### src/rtl/cpu_op_sequencer.sv
// Command sequencer for the 32x32 register-file / add-sub cpu datapath.
// Translates one WRITE/READ/ADD/SUB command at a time into held control encodings and returns the result.
module cpu_op_sequencer #(
   parameter int HOLD_CYCLES = 2,
   parameter int CNT_W       = 16
) (
   input  logic             clk,
   input  logic             rst_n,
   input  logic             cmd_valid,
   output logic             cmd_ready,
   input  logic [1:0]       cmd_op,
   input  logic [4:0]       cmd_a,
   input  logic [4:0]       cmd_b,
   input  logic [31:0]      cmd_data,
   output logic             rsp_valid,
   input  logic             rsp_ready,
   output logic [31:0]      rsp_data,
   output logic             rsp_over,
   output logic             ovf_sticky,
   input  logic             clr_ovf,
   output logic [CNT_W-1:0] ops_done,
   output logic [4:0]       dp_addressA,
   output logic [4:0]       dp_addressB,
   output logic [31:0]      dp_dataIn,
   output logic             dp_asel,
   output logic             dp_bsel,
   output logic [1:0]       dp_opsel,
   output logic [1:0]       dp_outsel,
   output logic             dp_oen,
   input  logic [31:0]      dp_outPut,
   input  logic             dp_over
);

   localparam logic [1:0] OP_WRITE = 2'b00;
   localparam logic [1:0] OP_READ  = 2'b01;

   typedef enum logic [1:0] {IDLE, ISSUE, RESP} state_t;

   state_t      state, state_nx;
   logic [3:0]  hold_cnt;
   logic [1:0]  op_q;
   logic        accept, capture;

   logic [4:0]  enc_a, enc_b;
   logic [31:0] enc_d;
   logic        enc_asel, enc_bsel, enc_oen;
   logic [1:0]  enc_opsel, enc_outsel;

   always_comb begin
      state_nx = state;
      accept   = 1'b0;
      capture  = 1'b0;
      case (state)
         IDLE:  if (cmd_valid) begin
                   accept   = 1'b1;
                   state_nx = ISSUE;
                end
         ISSUE: if (hold_cnt == 4'd0) begin
                   capture  = 1'b1;
                   state_nx = (op_q == OP_WRITE) ? IDLE : RESP;
                end
         RESP:  if (rsp_ready) state_nx = IDLE;
         default: state_nx = IDLE;
      endcase
   end

   // Command-to-control translation; defaults are the READ-style pass-through.
   always_comb begin
      enc_a      = 5'd0;
      enc_b      = 5'd0;
      enc_d      = 32'd0;
      enc_asel   = 1'b1;
      enc_bsel   = 1'b0;
      enc_opsel  = 2'b01;
      enc_outsel = 2'b00;
      enc_oen    = 1'b1;
      case (cmd_op)
         2'b00: begin
            enc_b    = cmd_b;
            enc_d    = cmd_data;
            enc_asel = 1'b0;
         end
         2'b01: begin
            enc_a = cmd_a;
            enc_b = cmd_a;
         end
         default: begin
            enc_a      = cmd_a;
            enc_b      = cmd_b;
            enc_bsel   = 1'b1;
            enc_outsel = 2'b01;
            enc_opsel  = (cmd_op == 2'b10) ? 2'b00 : 2'b01;
         end
      endcase
   end

   always_ff @(posedge clk) begin
      if (!rst_n) state <= IDLE;
      else        state <= state_nx;
   end

   // Datapath controls fall back to the non-destructive r0 read whenever no command is held.
   always_ff @(posedge clk) begin
      if (!rst_n || capture) begin
         dp_addressA <= 5'd0;
         dp_addressB <= 5'd0;
         dp_dataIn   <= 32'd0;
         dp_asel     <= 1'b1;
         dp_bsel     <= 1'b0;
         dp_opsel    <= 2'b01;
         dp_outsel   <= 2'b00;
         dp_oen      <= 1'b0;
      end else if (accept) begin
         dp_addressA <= enc_a;
         dp_addressB <= enc_b;
         dp_dataIn   <= enc_d;
         dp_asel     <= enc_asel;
         dp_bsel     <= enc_bsel;
         dp_opsel    <= enc_opsel;
         dp_outsel   <= enc_outsel;
         dp_oen      <= enc_oen;
      end
   end

   always_ff @(posedge clk) begin
      if (!rst_n) begin
         cmd_ready  <= 1'b1;
         rsp_valid  <= 1'b0;
         rsp_data   <= 32'd0;
         rsp_over   <= 1'b0;
         ovf_sticky <= 1'b0;
         ops_done   <= '0;
         hold_cnt   <= 4'd0;
         op_q       <= OP_WRITE;
      end else begin
         cmd_ready <= (state_nx == IDLE);
         if (accept) begin
            op_q     <= cmd_op;
            hold_cnt <= 4'(HOLD_CYCLES - 1);
         end else if (state == ISSUE && hold_cnt != 4'd0) begin
            hold_cnt <= hold_cnt - 4'd1;
         end
         if (capture) begin
            rsp_data <= dp_outPut;
            rsp_over <= (op_q == OP_READ) ? 1'b0 : dp_over;
            ops_done <= ops_done + CNT_W'(1);
         end
         if (capture && op_q != OP_WRITE)
            rsp_valid <= 1'b1;
         else if (state == RESP && rsp_ready)
            rsp_valid <= 1'b0;
         // A fresh overflow beats a simultaneous clear.
         if (capture && op_q[1] && dp_over)
            ovf_sticky <= 1'b1;
         else if (clr_ovf)
            ovf_sticky <= 1'b0;
      end
   end

endmodule

### config.mk
export PLATFORM = ihp-sg13g2
export DESIGN_NAME = cpu_op_sequencer
export DESIGN_NICKNAME = d
export VERILOG_FILES = /design/src/rtl/cpu_op_sequencer.sv
export SDC_FILE = /design/constraint.sdc
export NUM_CORES = 1
export LEC_CHECK = 0
export BUFFER_PORTS_ARGS = -buffer_cell sg13g2_buf_4
export CAP_MARGIN = 5
export CORE_MARGIN = 18
export CORE_UTILIZATION = 46
export CTS_CLUSTER_SIZE = 5
export DETAILED_ROUTE_END_ITERATION = 10
export MAX_ROUTING_LAYER = Metal4
export PLACE_DENSITY = 0.78
export RECOVER_POWER = 25
export SYNTH_ARGS = -nofsm -noshare
export SYNTH_HDL_FRONTEND = slang
export SYNTH_SLANG_ARGS = --single-unit
### constraint.sdc
create_clock -name clk -period 1.2 [get_ports clk]
set_input_delay 0.18 -clock clk [delete_from_list [all_inputs] [get_ports clk]]
set_output_delay 0.18 -clock clk [all_outputs]
set_load 0.01 [all_outputs]
==> summary.txt, run 1 <==
Status
  • Outcome: finished with violations
  • Violated checks: max-fanout violations

Detailed routing
  • Detailed-router iteration count before antenna repair: 4
  • Via count: 4,788
  • Starting DRC count in detailed routing: 227
  • Routed wire length on Metal3: 10,000 um
  • Vias per std cell: 5.26
  • Top routing layer in use: Metal4
  • Final wirelength: 22,900 um
  • Metal4 wire length: 614 um
  • Average wire per cell in the routed design: 25.1 um
  • Remaining design rule violation count: 0
  • Metal2 layer wirelength in the final routing: 12,200 um
  • Antenna Violating Nets Remaining: 0

Floorplanning
  • Tapcells: 0
  • Width of the die: 175 um
  • Core box area: 0.0188 mm2
  • Standard-cell rows: 36
  • Floorplan die height: 175 um
  • I/O Pins: 183
  • Total die area: 0.0306 mm2
  • Starting utilization of the core area: 47.1%

CTS
  • Clock tree from TritonCTS: done
  • Insertion delay of the later-clocked pin in the worst-skew pair: 0.34 ns
  • Clock sink total: 106
  • CTS Buffer Depth: 2
  • Number of H-tree branching levels: 4
  • Clock edge transition at the registers on the reported setup and hold paths: 0.04 ns
  • TritonCTS Buffers: 17
  • Library cell used as clock root buffer: sg13g2_buf_4

Pwr
  • Portion of total power attributed to sequential cells: 64.2%
  • Share of total power in combinational logic: 11.6%
  • Pleak: 431 nW
  • Internal power of the cells: 6.46 mW
  • Portion of total power attributed to the clock network: 24.2%
  • Power per standard cell area: 568 mW/mm2
  • Overall power: 7.77 mW
  • Switching part of the total: 16.9%
  • Worst supply voltage drop on vdd: 5.77 mV
  • Switching Power: 1.31 mW

Placed design
  • Input/output buffers: 180
  • Worst setup slack before clock tree synthesis: -0.126 ns
  • RD Place Congestion: 0.729
  • HPWL Detailed: 17,000 um
  • Inst Count DP: 829

Timing
  • Achievable Freq: 860 MHz
  • Setup ws final: 0.0377 ns
  • Actual transition at the worst max-transition pin: 0.196 ns
  • Total count of hold-check failures in the final report: 0
  • Clock period minus worst slack: 1.16 ns
  • Final Skew: 0.00510 ns
  • Setup repair after global routing missed its margin: yes
  • Max-fanout violation count: 1
  • Final worst path period share: 96.9%
  • Count of final max-slew check failures: 0
  • Worst hold-check slack: 0.0136 ns
  • Worst rel slew slack: 92.2%
  • Setup total negative slack: 0 ns
  • Final setup vio count: 0

Logic synthesis
  • Total standard cell area after synthesis: 0.00886 mm2
  • Mapped Avg Cell Area: 17.2 um2
  • Unique masters post-synth: 31
  • Synth Instances: 514
  • Sequential area share after synthesis: 58.6%
  • Flip-flop cell with the highest count after synthesis: sg13g2_dfrbpq_1
  • Number of register bits inferred by synthesis: 106
  • YS warnings: 1

Cells and area
  • Final #Nets: 989
  • Final std cells w/o fill: 911
  • Area growth from synthesis to layout: 54.4%
  • Share of cells above drive strength 1: 21.4%
  • Number of filler instances in the final layout: 802
  • Number of inserted diodes: 0

Worst setup path
  • CP max FO: 5
  • Number of cells traversed by the worst register-to-register path: 8
  • Slowest stage delay, CP: 0.19 ns
  • Worst path top cell family by delay: buffers and inverters
  • Beginning of the critical path: state[1]
  • Data required time at the worst endpoint: 1.42 ns
  • WP buf/inv: 4
  • CP endpoint kind: flip-flop
  • Reg-to-Reg Start: state[1]
  • Cell mode on critical path: sg13g2_buf_2
  • Nature of the critical path startpoint: flip-flop
  • Critical Path AT: 1.39 ns
  • Slowest cell on crit path: sg13g2_dfrbpq_2
  • Cell-by-cell trace of the critical path: nand2b_2 > nor4_2 > buf_2 > buf_8 > buf_2 > buf_2 > nand2b_1 > a21oi_1
  • Terminus of the critical flop-to-flop path: rsp_data[7]
  • Worst R2R Setup Slack: 0.04 ns
  • Critical path start-end classification: flip-flop to flip-flop

Hold path
  • Min-Delay Path Class: input port to flip-flop
  • Hold worst-path end: rsp_data[22]
  • HP Start: dp_outPut[22]
  • Count of cells along the worst hold path: 3

GRT
  • Aggregate global routing overflow: 0
  • Vias in the first global route: 4,830
  • Global-route usage over all layers: 13.1%
  • Antenna violations before repair: 0
  • Global-route wire length before repair: 33,000 um
  • Pin count of the biggest net entering global routing: 17

Job
  • Count of max-cap constraint violations: 0
[synthesized netlist by cell type (2+ instances only)]
master | n | area [um2]
sg13g2_a21oi_1 | 92 | 835
sg13g2_and2_1 | 7 | 63.5
sg13g2_and3_1 | 2 | 25.4
sg13g2_buf_1 | 32 | 232
sg13g2_buf_2 | 9 | 81.6
sg13g2_buf_4 | 3 | 43.5
sg13g2_dfrbpq_1 | 106 | 5190
sg13g2_inv_1 | 10 | 54.4
sg13g2_mux2_1 | 8 | 145
sg13g2_nand2_1 | 81 | 588
sg13g2_nand2b_1 | 40 | 363
sg13g2_nand3_1 | 42 | 381
sg13g2_nand3b_1 | 4 | 50.8
sg13g2_nand4_1 | 9 | 98.0
sg13g2_nor2_1 | 19 | 138
sg13g2_nor3_1 | 10 | 90.7
sg13g2_nor4_1 | 3 | 32.7
sg13g2_o21ai_1 | 13 | 118
sg13g2_or2_1 | 5 | 45.4
sg13g2_or3_1 | 5 | 63.5
sg13g2_xnor2_1 | 4 | 58.1
[metrics by stage]
stage / area, um2 / util [%]
floorplan: 9630 / -
global placement: 12400 / 66.0
detailed placement: 12400 / 66.1
CTS: 13200 / 69.9
global route: 13700 / 72.7
finish: 13700 / 72.7
[what timing repair did]
action	CTS	global route
setup endpoints to repair	14	39
pin swaps	1	7
hold buffers	16	34
endpoints found under the hold margin	16	34
setup buffers	1	9
gates resized for setup	7	21
[metal layers]
metal | global-route usage, % | up-vias
Metal3 | 15.2 | 91
Metal4 | 0.0744 | 0
Metal2 | 23.3 | 2203
Metal1 | - | 2494
Metal5 | - | -
[cells in the final DEF (no fill, tap or decap), types with 3 or more instances in the layout]
master                  n
sg13g2_a21oi_1         91
sg13g2_and2_1           7
sg13g2_buf_1           73
sg13g2_buf_2           24
sg13g2_buf_4          143
sg13g2_buf_8           19
sg13g2_dfrbpq_1       103
sg13g2_dfrbpq_2         3
sg13g2_dlygate4sd2_1   21
sg13g2_dlygate4sd3_1   50
sg13g2_inv_1           16
sg13g2_mux2_1           8
sg13g2_nand2_1         81
sg13g2_nand2b_1        40
sg13g2_nand3_1         42
sg13g2_nand3b_1         4
sg13g2_nand4_1          9
sg13g2_nor2_1          18
sg13g2_nor3_1          10
sg13g2_o21ai_1         13
sg13g2_or2_1            5
sg13g2_or3_1            5
sg13g2_tiehi          106
sg13g2_xnor2_1          4
[cell families after synthesis]
| family | count (synthesis) | synth area share, % |
|---|---|---|
| other | 2 | 0.164 |
| AND/OR/NAND/NOR | 233 | 22.9 |
| XOR/XNOR | 5 | 0.819 |
| multiplexers | 8 | 1.64 |
| flip-flops | 106 | 58.6 |
| buffers and inverters | 55 | 5.16 |
| AO/OA/AOI/OAI | 105 | 10.7 |
[tightest hold or removal path, delay by kind of cell]
family	cells	cell delay, ns
compound gates	1	0.05
simple gates	1	0.03
buf+inv	1	0.06
[sequential cells by signal (all words and copies together) (netlist names), 2 cells and up]
name / count
dp_dataIn: 32
dp_addressA: 5
ops_done: 16
hold_cnt: 4
rsp_data: 32
op_q: 2
state: 2
dp_addressB: 5
[final cells by class]
cell class | instances | area [um2] | share of cell area, %
inverter | 10 | 54.4 | 0.398
tie | 108 | 784 | 5.73
timing repair buffer | 313 | 4000 | 29.2
clock buffer | 17 | 392 | 2.86
sequential | 106 | 5200 | 38.0
clock inverter | 6 | 32.7 | 0.239
multi-input combinational | 351 | 3220 | 23.5
[power groups by stage]
| stage | Sequential [mW] | Combinational, mW | Clock (mW) |
|---|---|---|---|
| floorplan | 5.05 | 0.331 | 0 |
| global placement | 5.04 | 0.741 | 0 |
| detailed placement | 5.04 | 0.761 | 0 |
| CTS | 4.99 | 0.806 | 1.93 |
| global route | 5.00 | 0.974 | 2.04 |
| finish | 4.99 | 0.901 | 1.88 |
[worst max path at each step]
stage,slack [ns],cells past startpoint,end
floorplan,0.002,8,ops_done[11]
global placement,0.04,7,rsp_data[25]
detailed placement,-0.13,8,rsp_data[31]
CTS,0.004,8,rsp_data[31]
global route,-0.04,7,dp_dataIn[3]
finish,0.04,8,rsp_data[7]
Note: power is estimated with default switching activity, not from simulation.
==> inputs of run 2 (changes only) <==
Settings changed: SETUP_SLACK_MARGIN set to 0.15.
==> summary.txt, run 2 (synthesized netlist as in run 1, its figures left out) <==
CTS
  • CTS Buffer Depth: 2
  • TritonCTS Buffers: 17
  • Insertion delay of the later-clocked pin in the worst-skew pair: 0.35 ns
  • Clock tree from TritonCTS: done
  • Clock edge transition at the registers on the reported setup and hold paths: 0.04 ns
  • Library cell used as clock root buffer: sg13g2_buf_4
  • Clock sink total: 106
  • Number of H-tree branching levels: 4

Timing
  • Setup ws final: 0.0465 ns
  • Worst hold-check slack: 0.0168 ns
  • Achievable Freq: 867 MHz
  • Count of final max-slew check failures: 0
  • Final setup vio count: 0
  • Setup repair after global routing missed its margin: yes
  • Setup total negative slack: 0 ns
  • Actual transition at the worst max-transition pin: 0.266 ns
  • Clock period minus worst slack: 1.15 ns
  • Worst rel slew slack: 89.4%
  • Final worst path period share: 96.1%
  • Total count of hold-check failures in the final report: 0
  • Final Skew: 0.0140 ns
  • Max-fanout violation count: 1

Pwr
  • Pleak: 386 nW
  • Power per standard cell area: 544 mW/mm2
  • Overall power: 8.22 mW
  • Worst supply voltage drop on vdd: 4.97 mV

Placed design
  • Input/output buffers: 180
  • Worst setup slack before clock tree synthesis: -0.0443 ns
  • Inst Count DP: 826
  • HPWL Detailed: 16,600 um
  • RD Place Congestion: 0.732
  • Post-DP Area: 0.0124 mm2

Worst setup path
  • Nature of the critical path startpoint: flip-flop
  • Cell-by-cell trace of the critical path: or2_1 > nor4_2 > buf_2 > buf_16 > buf_16 > buf_16 > nand2_1 > a21oi_1
  • Slowest stage delay, CP: 0.19 ns
  • Slowest cell on crit path: sg13g2_dfrbpq_2
  • Data required time at the worst endpoint: 1.40 ns
  • Critical path start-end classification: flip-flop to flip-flop
  • CP max FO: 8
  • Worst path top cell family by delay: buffers and inverters
  • Cell mode on critical path: sg13g2_buf_16
  • WP buf/inv: 4
  • CP endpoint kind: flip-flop
  • Critical Path AT: 1.36 ns

Detailed routing
  • Routed wire length on Metal3: 10,700 um
  • Top routing layer in use: Metal4
  • Remaining design rule violation count: 0
  • Via count: 5,147
  • Final wirelength: 26,600 um
  • Metal2 layer wirelength in the final routing: 14,700 um
  • Detailed-router iteration count before antenna repair: 4
  • Antenna Violating Nets Remaining: 0
  • Vias per std cell: 5.45
  • Metal4 wire length: 1230 um
  • Starting DRC count in detailed routing: 304
  • Average wire per cell in the routed design: 28.2 um

Cells and area
  • Summed area of non-filler cells in the final layout: 0.0151 mm2
  • Number of filler instances in the final layout: 667
  • Area growth from synthesis to layout: 70.4%
  • Number of inserted diodes: 0
  • Share of cells above drive strength 1: 30.0%
  • Final core utilization: 80.3%
  • Biggest registers after layout: dp_dataIn (32), rsp_data (32), ops_done (16)
  • Final #Nets: 1,013
  • Commonest non-fill, non-tap cell in the layout: sg13g2_buf_4
  • Leading cell types in the layout, fill and taps excluded: sg13g2_buf_4 (137), sg13g2_tiehi (106), sg13g2_dfrbpq_1 (100)
  • Final std cells w/o fill: 944

GRT
  • Vias in the first global route: 4,867
  • Pin count of the biggest net entering global routing: 17
  • Global-route wire length before repair: 33,300 um
  • Antenna violations before repair: 0
  • Global-route usage over all layers: 13.3%
  • Aggregate global routing overflow: 0

Floorplanning
  • Width of the die: 175 um
  • Standard-cell rows: 36
  • I/O Pins: 183
  • Starting utilization of the core area: 47.1%
  • Total die area: 0.0306 mm2
  • Floorplan die height: 175 um
  • Tapcells: 0
  • Core box area: 0.0188 mm2

Status
  • Violated checks: max-fanout violations
  • Outcome: finished with violations

Hold path
  • Min-Delay Path Class: input port to flip-flop

Job
  • Count of max-cap constraint violations: 0
-- run 2: changes by cell type in the layout (fill, tap and decap cells not counted), moves of 6 or more --
cell | before | now
sg13g2_nand2_2 | 0 | 24
sg13g2_a21oi_2 | 1 | 39
sg13g2_nand2_1 | 81 | 57
sg13g2_dlygate4sd3_1 | 50 | 60
sg13g2_buf_8 | 19 | 29
sg13g2_buf_4 | 143 | 137
sg13g2_buf_1 | 73 | 80
sg13g2_buf_16 | 0 | 17
sg13g2_a21oi_1 | 91 | 53
-- run 2: path summary, 6_finish.rpt --
| check | from | to | slack [ns] | cells past startpoint |
|---|---|---|---|---|
| worst max-delay path | hold_cnt[1] | rsp_data[11] | 0.05 | 8 |
| worst min-delay path | rst_n | state[0] | 0.02 | 2 |
| worst max register to register | hold_cnt[1] | rsp_data[11] | 0.05 | 8 |
| worst min register to register | dp_dataIn[28] | dp_dataIn[28] | 0.29 | 2 |
-- run 2: cell type report --
| cell class | count | area, um2 | area share, % |
|---|---|---|---|
| inverter | 10 | 54.4 | 0.360 |
| timing repair buffer | 337 | 5020 | 33.3 |
| clock inverter | 6 | 32.7 | 0.216 |
| sequential | 106 | 5200 | 34.4 |
| clock buffer | 26 | 457 | 3.03 |
| tie | 108 | 784 | 5.19 |
| multi-input combinational | 351 | 3550 | 23.5 |
-- run 2: repair_timing --
item | 4_1_cts | 5_1_grt
setup buffers | 21 | 5
endpoints found under the hold margin | 27 | 33
pin swaps | 21 | 46
endpoints found under the setup margin | 90 | 95
resized for setup | 64 | 107
hold buffers | 27 | 33
-- run 2: layer usage --
layer | track usage (%) | vias to the layer above
Metal5 | - | -
Metal1 | - | 2560
Metal4 | 0 | 0
Metal3 | 14.9 | 169
Metal2 | 24.5 | 2418
-- run 2: where the power goes --
part	internal, mW	switching (mW)
clock network	1.11	0.899
registers	4.94	0.0552
logic	0.720	0.504
==> inputs of run 3 (changes only) <==
Settings changed: ABC_AREA set to 1, CTS_BUF_LIST set to sg13g2_buf_2 sg13g2_buf_4 sg13g2_buf_8, PLACE_DENSITY 0.78 to 0.86.
==> summary.txt, run 3 <==
Status
  • Outcome: finished with violations
  • Violated checks: max-fanout violations, negative setup slack

CTS
  • Clock sink total: 106
  • Clock edge transition at the registers on the reported setup and hold paths: 0.04 ns
  • Library cell used as clock root buffer: sg13g2_buf_4
  • CTS Buffer Depth: 2
  • Number of H-tree branching levels: 4
  • Clock tree from TritonCTS: done
  • TritonCTS Buffers: 17
  • Insertion delay of the later-clocked pin in the worst-skew pair: 0.34 ns

Logic synthesis
  • Flip-flop cell with the highest count after synthesis: sg13g2_dfrbpq_1
  • Sequential area share after synthesis: 62.1%
  • Share of Yosys cell area claimed by the top area cell type: 62.1%
  • Fraction of the mapped netlist area in compound gates: 14.3%
  • Synth Instances: 497
  • Most numerous cell in the Yosys netlist: sg13g2_dfrbpq_1
  • Unique masters post-synth: 22
  • Most frequent cells after synthesis: sg13g2_dfrbpq_1 (106), sg13g2_a21oi_1 (80), sg13g2_inv_1 (62)
  • Number of register bits inferred by synthesis: 106
  • YS warnings: 1
  • Share of the synthesized netlist area taken by xor and xnor gates: 0%
  • Mapped Avg Cell Area: 16.8 um2
  • Largest cells by area after synthesis: sg13g2_dfrbpq_1 (62%), sg13g2_a21oi_1 (8.7%), sg13g2_nand3_1 (4.6%)
  • Multiplexer share of the synthesized area: 0%
  • Combinational family with the most area after synthesis: simple AND/OR/NAND/NOR gates
  • Cell type with the largest total area after synthesis: sg13g2_dfrbpq_1
  • Simple-gate portion of the synthesized area: 16.3%
  • Total standard cell area after synthesis: 0.00836 mm2

Worst setup path
  • Slowest cell on crit path: sg13g2_dfrbpq_2
  • Worst path top cell family by delay: simple AND/OR/NAND/NOR gates
  • CP endpoint kind: flip-flop
  • Beginning of the critical path: hold_cnt[0]
  • WP buf/inv: 1
  • CP max FO: 4
  • Critical path start-end classification: flip-flop to flip-flop
  • Cell-by-cell trace of the critical path: nor2_2 > nand3_1 > nor2b_2 > nand4_1 > nor3_2 > nand3_1 > buf_4 > nor3_2 > nand3_1 > nand2_1 > nor2b_2
  • Nature of the critical path startpoint: flip-flop
  • Reg-to-Reg Start: hold_cnt[0]
  • Slowest stage delay, CP: 0.19 ns
  • Terminus of the critical flop-to-flop path: ops_done[15]
  • Number of cells traversed by the worst register-to-register path: 11
  • Critical Path AT: 1.78 ns
  • Cell mode on critical path: sg13g2_nand3_1
  • Worst R2R Setup Slack: -0.35 ns
  • Data required time at the worst endpoint: 1.43 ns

Cells and area
  • Commonest non-fill, non-tap cell in the layout: sg13g2_buf_4
  • Leading cell types in the layout, fill and taps excluded: sg13g2_buf_4 (156), sg13g2_tiehi (106), sg13g2_dfrbpq_1 (102)
  • Share of cells above drive strength 1: 34.3%
  • Number of inserted diodes: 0
  • Number of filler instances in the final layout: 547
  • Summed area of non-filler cells in the final layout: 0.0150 mm2
  • Biggest registers after layout: dp_dataIn (32), rsp_data (32), ops_done (16)
  • Final std cells w/o fill: 951
  • Area growth from synthesis to layout: 79.9%
  • Final #Nets: 1,020

Hold path
  • Hold worst-path end: rsp_data[24]
  • Min-Delay Path Class: input port to flip-flop
  • Count of cells along the worst hold path: 3
  • HP Start: dp_outPut[24]

Placed design
  • HPWL Detailed: 17,100 um
  • Input/output buffers: 180
  • Post-DP Area: 0.0122 mm2
  • RD Place Congestion: 0.735
  • Inst Count DP: 830

Timing
  • Final Skew: 0.00762 ns
  • Setup ws final: -0.351 ns
  • Count of final max-slew check failures: 0
  • Actual transition at the worst max-transition pin: 0.257 ns
  • Setup repair after global routing missed its margin: yes
  • Worst rel slew slack: 89.8%
  • Total count of hold-check failures in the final report: 0
  • Max-fanout violation count: 1
  • Worst hold-check slack: 0.0166 ns
  • Achievable Freq: 645 MHz
  • Clock period minus worst slack: 1.55 ns
  • Final worst path period share: 129%
  • Final setup vio count: 88

Floorplanning
  • Tapcells: 0
  • Standard-cell rows: 35
  • Starting utilization of the core area: 47.0%
  • I/O Pins: 183
  • Core box area: 0.0178 mm2
  • Width of the die: 171 um
  • Total die area: 0.0292 mm2
  • Floorplan die height: 171 um

Detailed routing
  • Remaining design rule violation count: 0
  • Vias per std cell: 5.38
  • Starting DRC count in detailed routing: 390
  • Antenna Violating Nets Remaining: 0
  • Via count: 5,119
  • Final wirelength: 26,000 um
  • Detailed-router iteration count before antenna repair: 5
  • Average wire per cell in the routed design: 27.3 um

Pwr
  • Power per standard cell area: 559 mW/mm2
  • Worst supply voltage drop on vdd: 23.9 mV
  • Pleak: 344 nW

GRT
  • Vias in the first global route: 4,600
  • Global-route wire length before repair: 32,400 um
  • Antenna violations before repair: 0
  • Pin count of the biggest net entering global routing: 17
  • Global-route usage over all layers: 13.7%
  • Aggregate global routing overflow: 0

Job
  • Count of max-cap constraint violations: 0
==> run 3: cell count changes after synthesis, moves of 8 or more <==
cell	change
sg13g2_a21oi_1	-12
sg13g2_nand4_1	-8
sg13g2_nand2_1	-33
sg13g2_nor2_1	+20
sg13g2_nand2b_1	-33
sg13g2_mux2_1	-8
sg13g2_buf_2	-9
sg13g2_inv_1	+52
sg13g2_a22oi_1	+10
sg13g2_o21ai_1	+27
==> run 3: layer usage <==
metal | routed length (um) | global-route usage (%) | vias to the layer above
Metal5 | 0 | - | -
Metal4 | 1120 | 0.0313 | 0
Metal3 | 10300 | 14.8 | 184
Metal2 | 14600 | 25.9 | 2417
Metal1 | - | - | 2518
==> run 3: tightest hold or removal path, stage by stage <==
cell and delay, ns:
sg13g2_buf_4 0.06, sg13g2_inv_1 0.03, sg13g2_a21oi_1 0.05
==> run 3: what timing repair did <==
action,CTS,global route
hold buffers,12,29
pin swaps,10,36
resized for setup,26,163
setup endpoints to repair,94,103
hold endpoints to repair,12,29
setup buffers,14,34
==> run 3: stage by stage <==
stage | worst slack (ns) | power [mW] | setup TNS (ns) | util [%]
detailed placement | -0.278 | 5.90 | -5.03 | 68.6
CTS | -0.189 | 7.98 | -3.13 | 73.7
finish | -0.351 | 8.41 | -9.03 | 84.6
global route | -0.495 | 8.67 | -17.27 | 84.6
global placement | -0.155 | 5.87 | -1.52 | 68.6
floorplan | -0.217 | 5.39 | -0.746 | -
==> run 3: cell type report <==
cell class              count  area, um2  share of cell area, %
clock buffers              26        474                   3.15
clock inverters             6       32.7                  0.217
inverters                  62        388                   2.58
multi-input cells         294       2940                   19.6
flip-flops and latches    106       5200                   34.6
tie cells                 108        784                   5.21
repair buffers            349       5230                   34.7
==> run 3: worst max-delay path by stage <==
stage	end	slack, ns	cells after the start
global route	ops_done[15]	-0.50	11
CTS	ops_done[15]	-0.19	11
finish	ops_done[15]	-0.35	11
detailed placement	rsp_data[0]	-0.28	9
floorplan	ops_done[15]	-0.22	11
global placement	rsp_data[28]	-0.15	9
==> run 3: kinds of logic after synthesis <==
kind of cell / Yosys count
buffers and inverters: 95
other: 2
DFF: 106
AOI/OAI and AO/OA: 130
and+or+nand+nor: 164
==> run 3: report_power, final <==
group          switching, mW  internal, mW
sequential            0.0715          4.98
clock                  0.910          1.17
combinational          0.536         0.745
total                   1.52          6.89
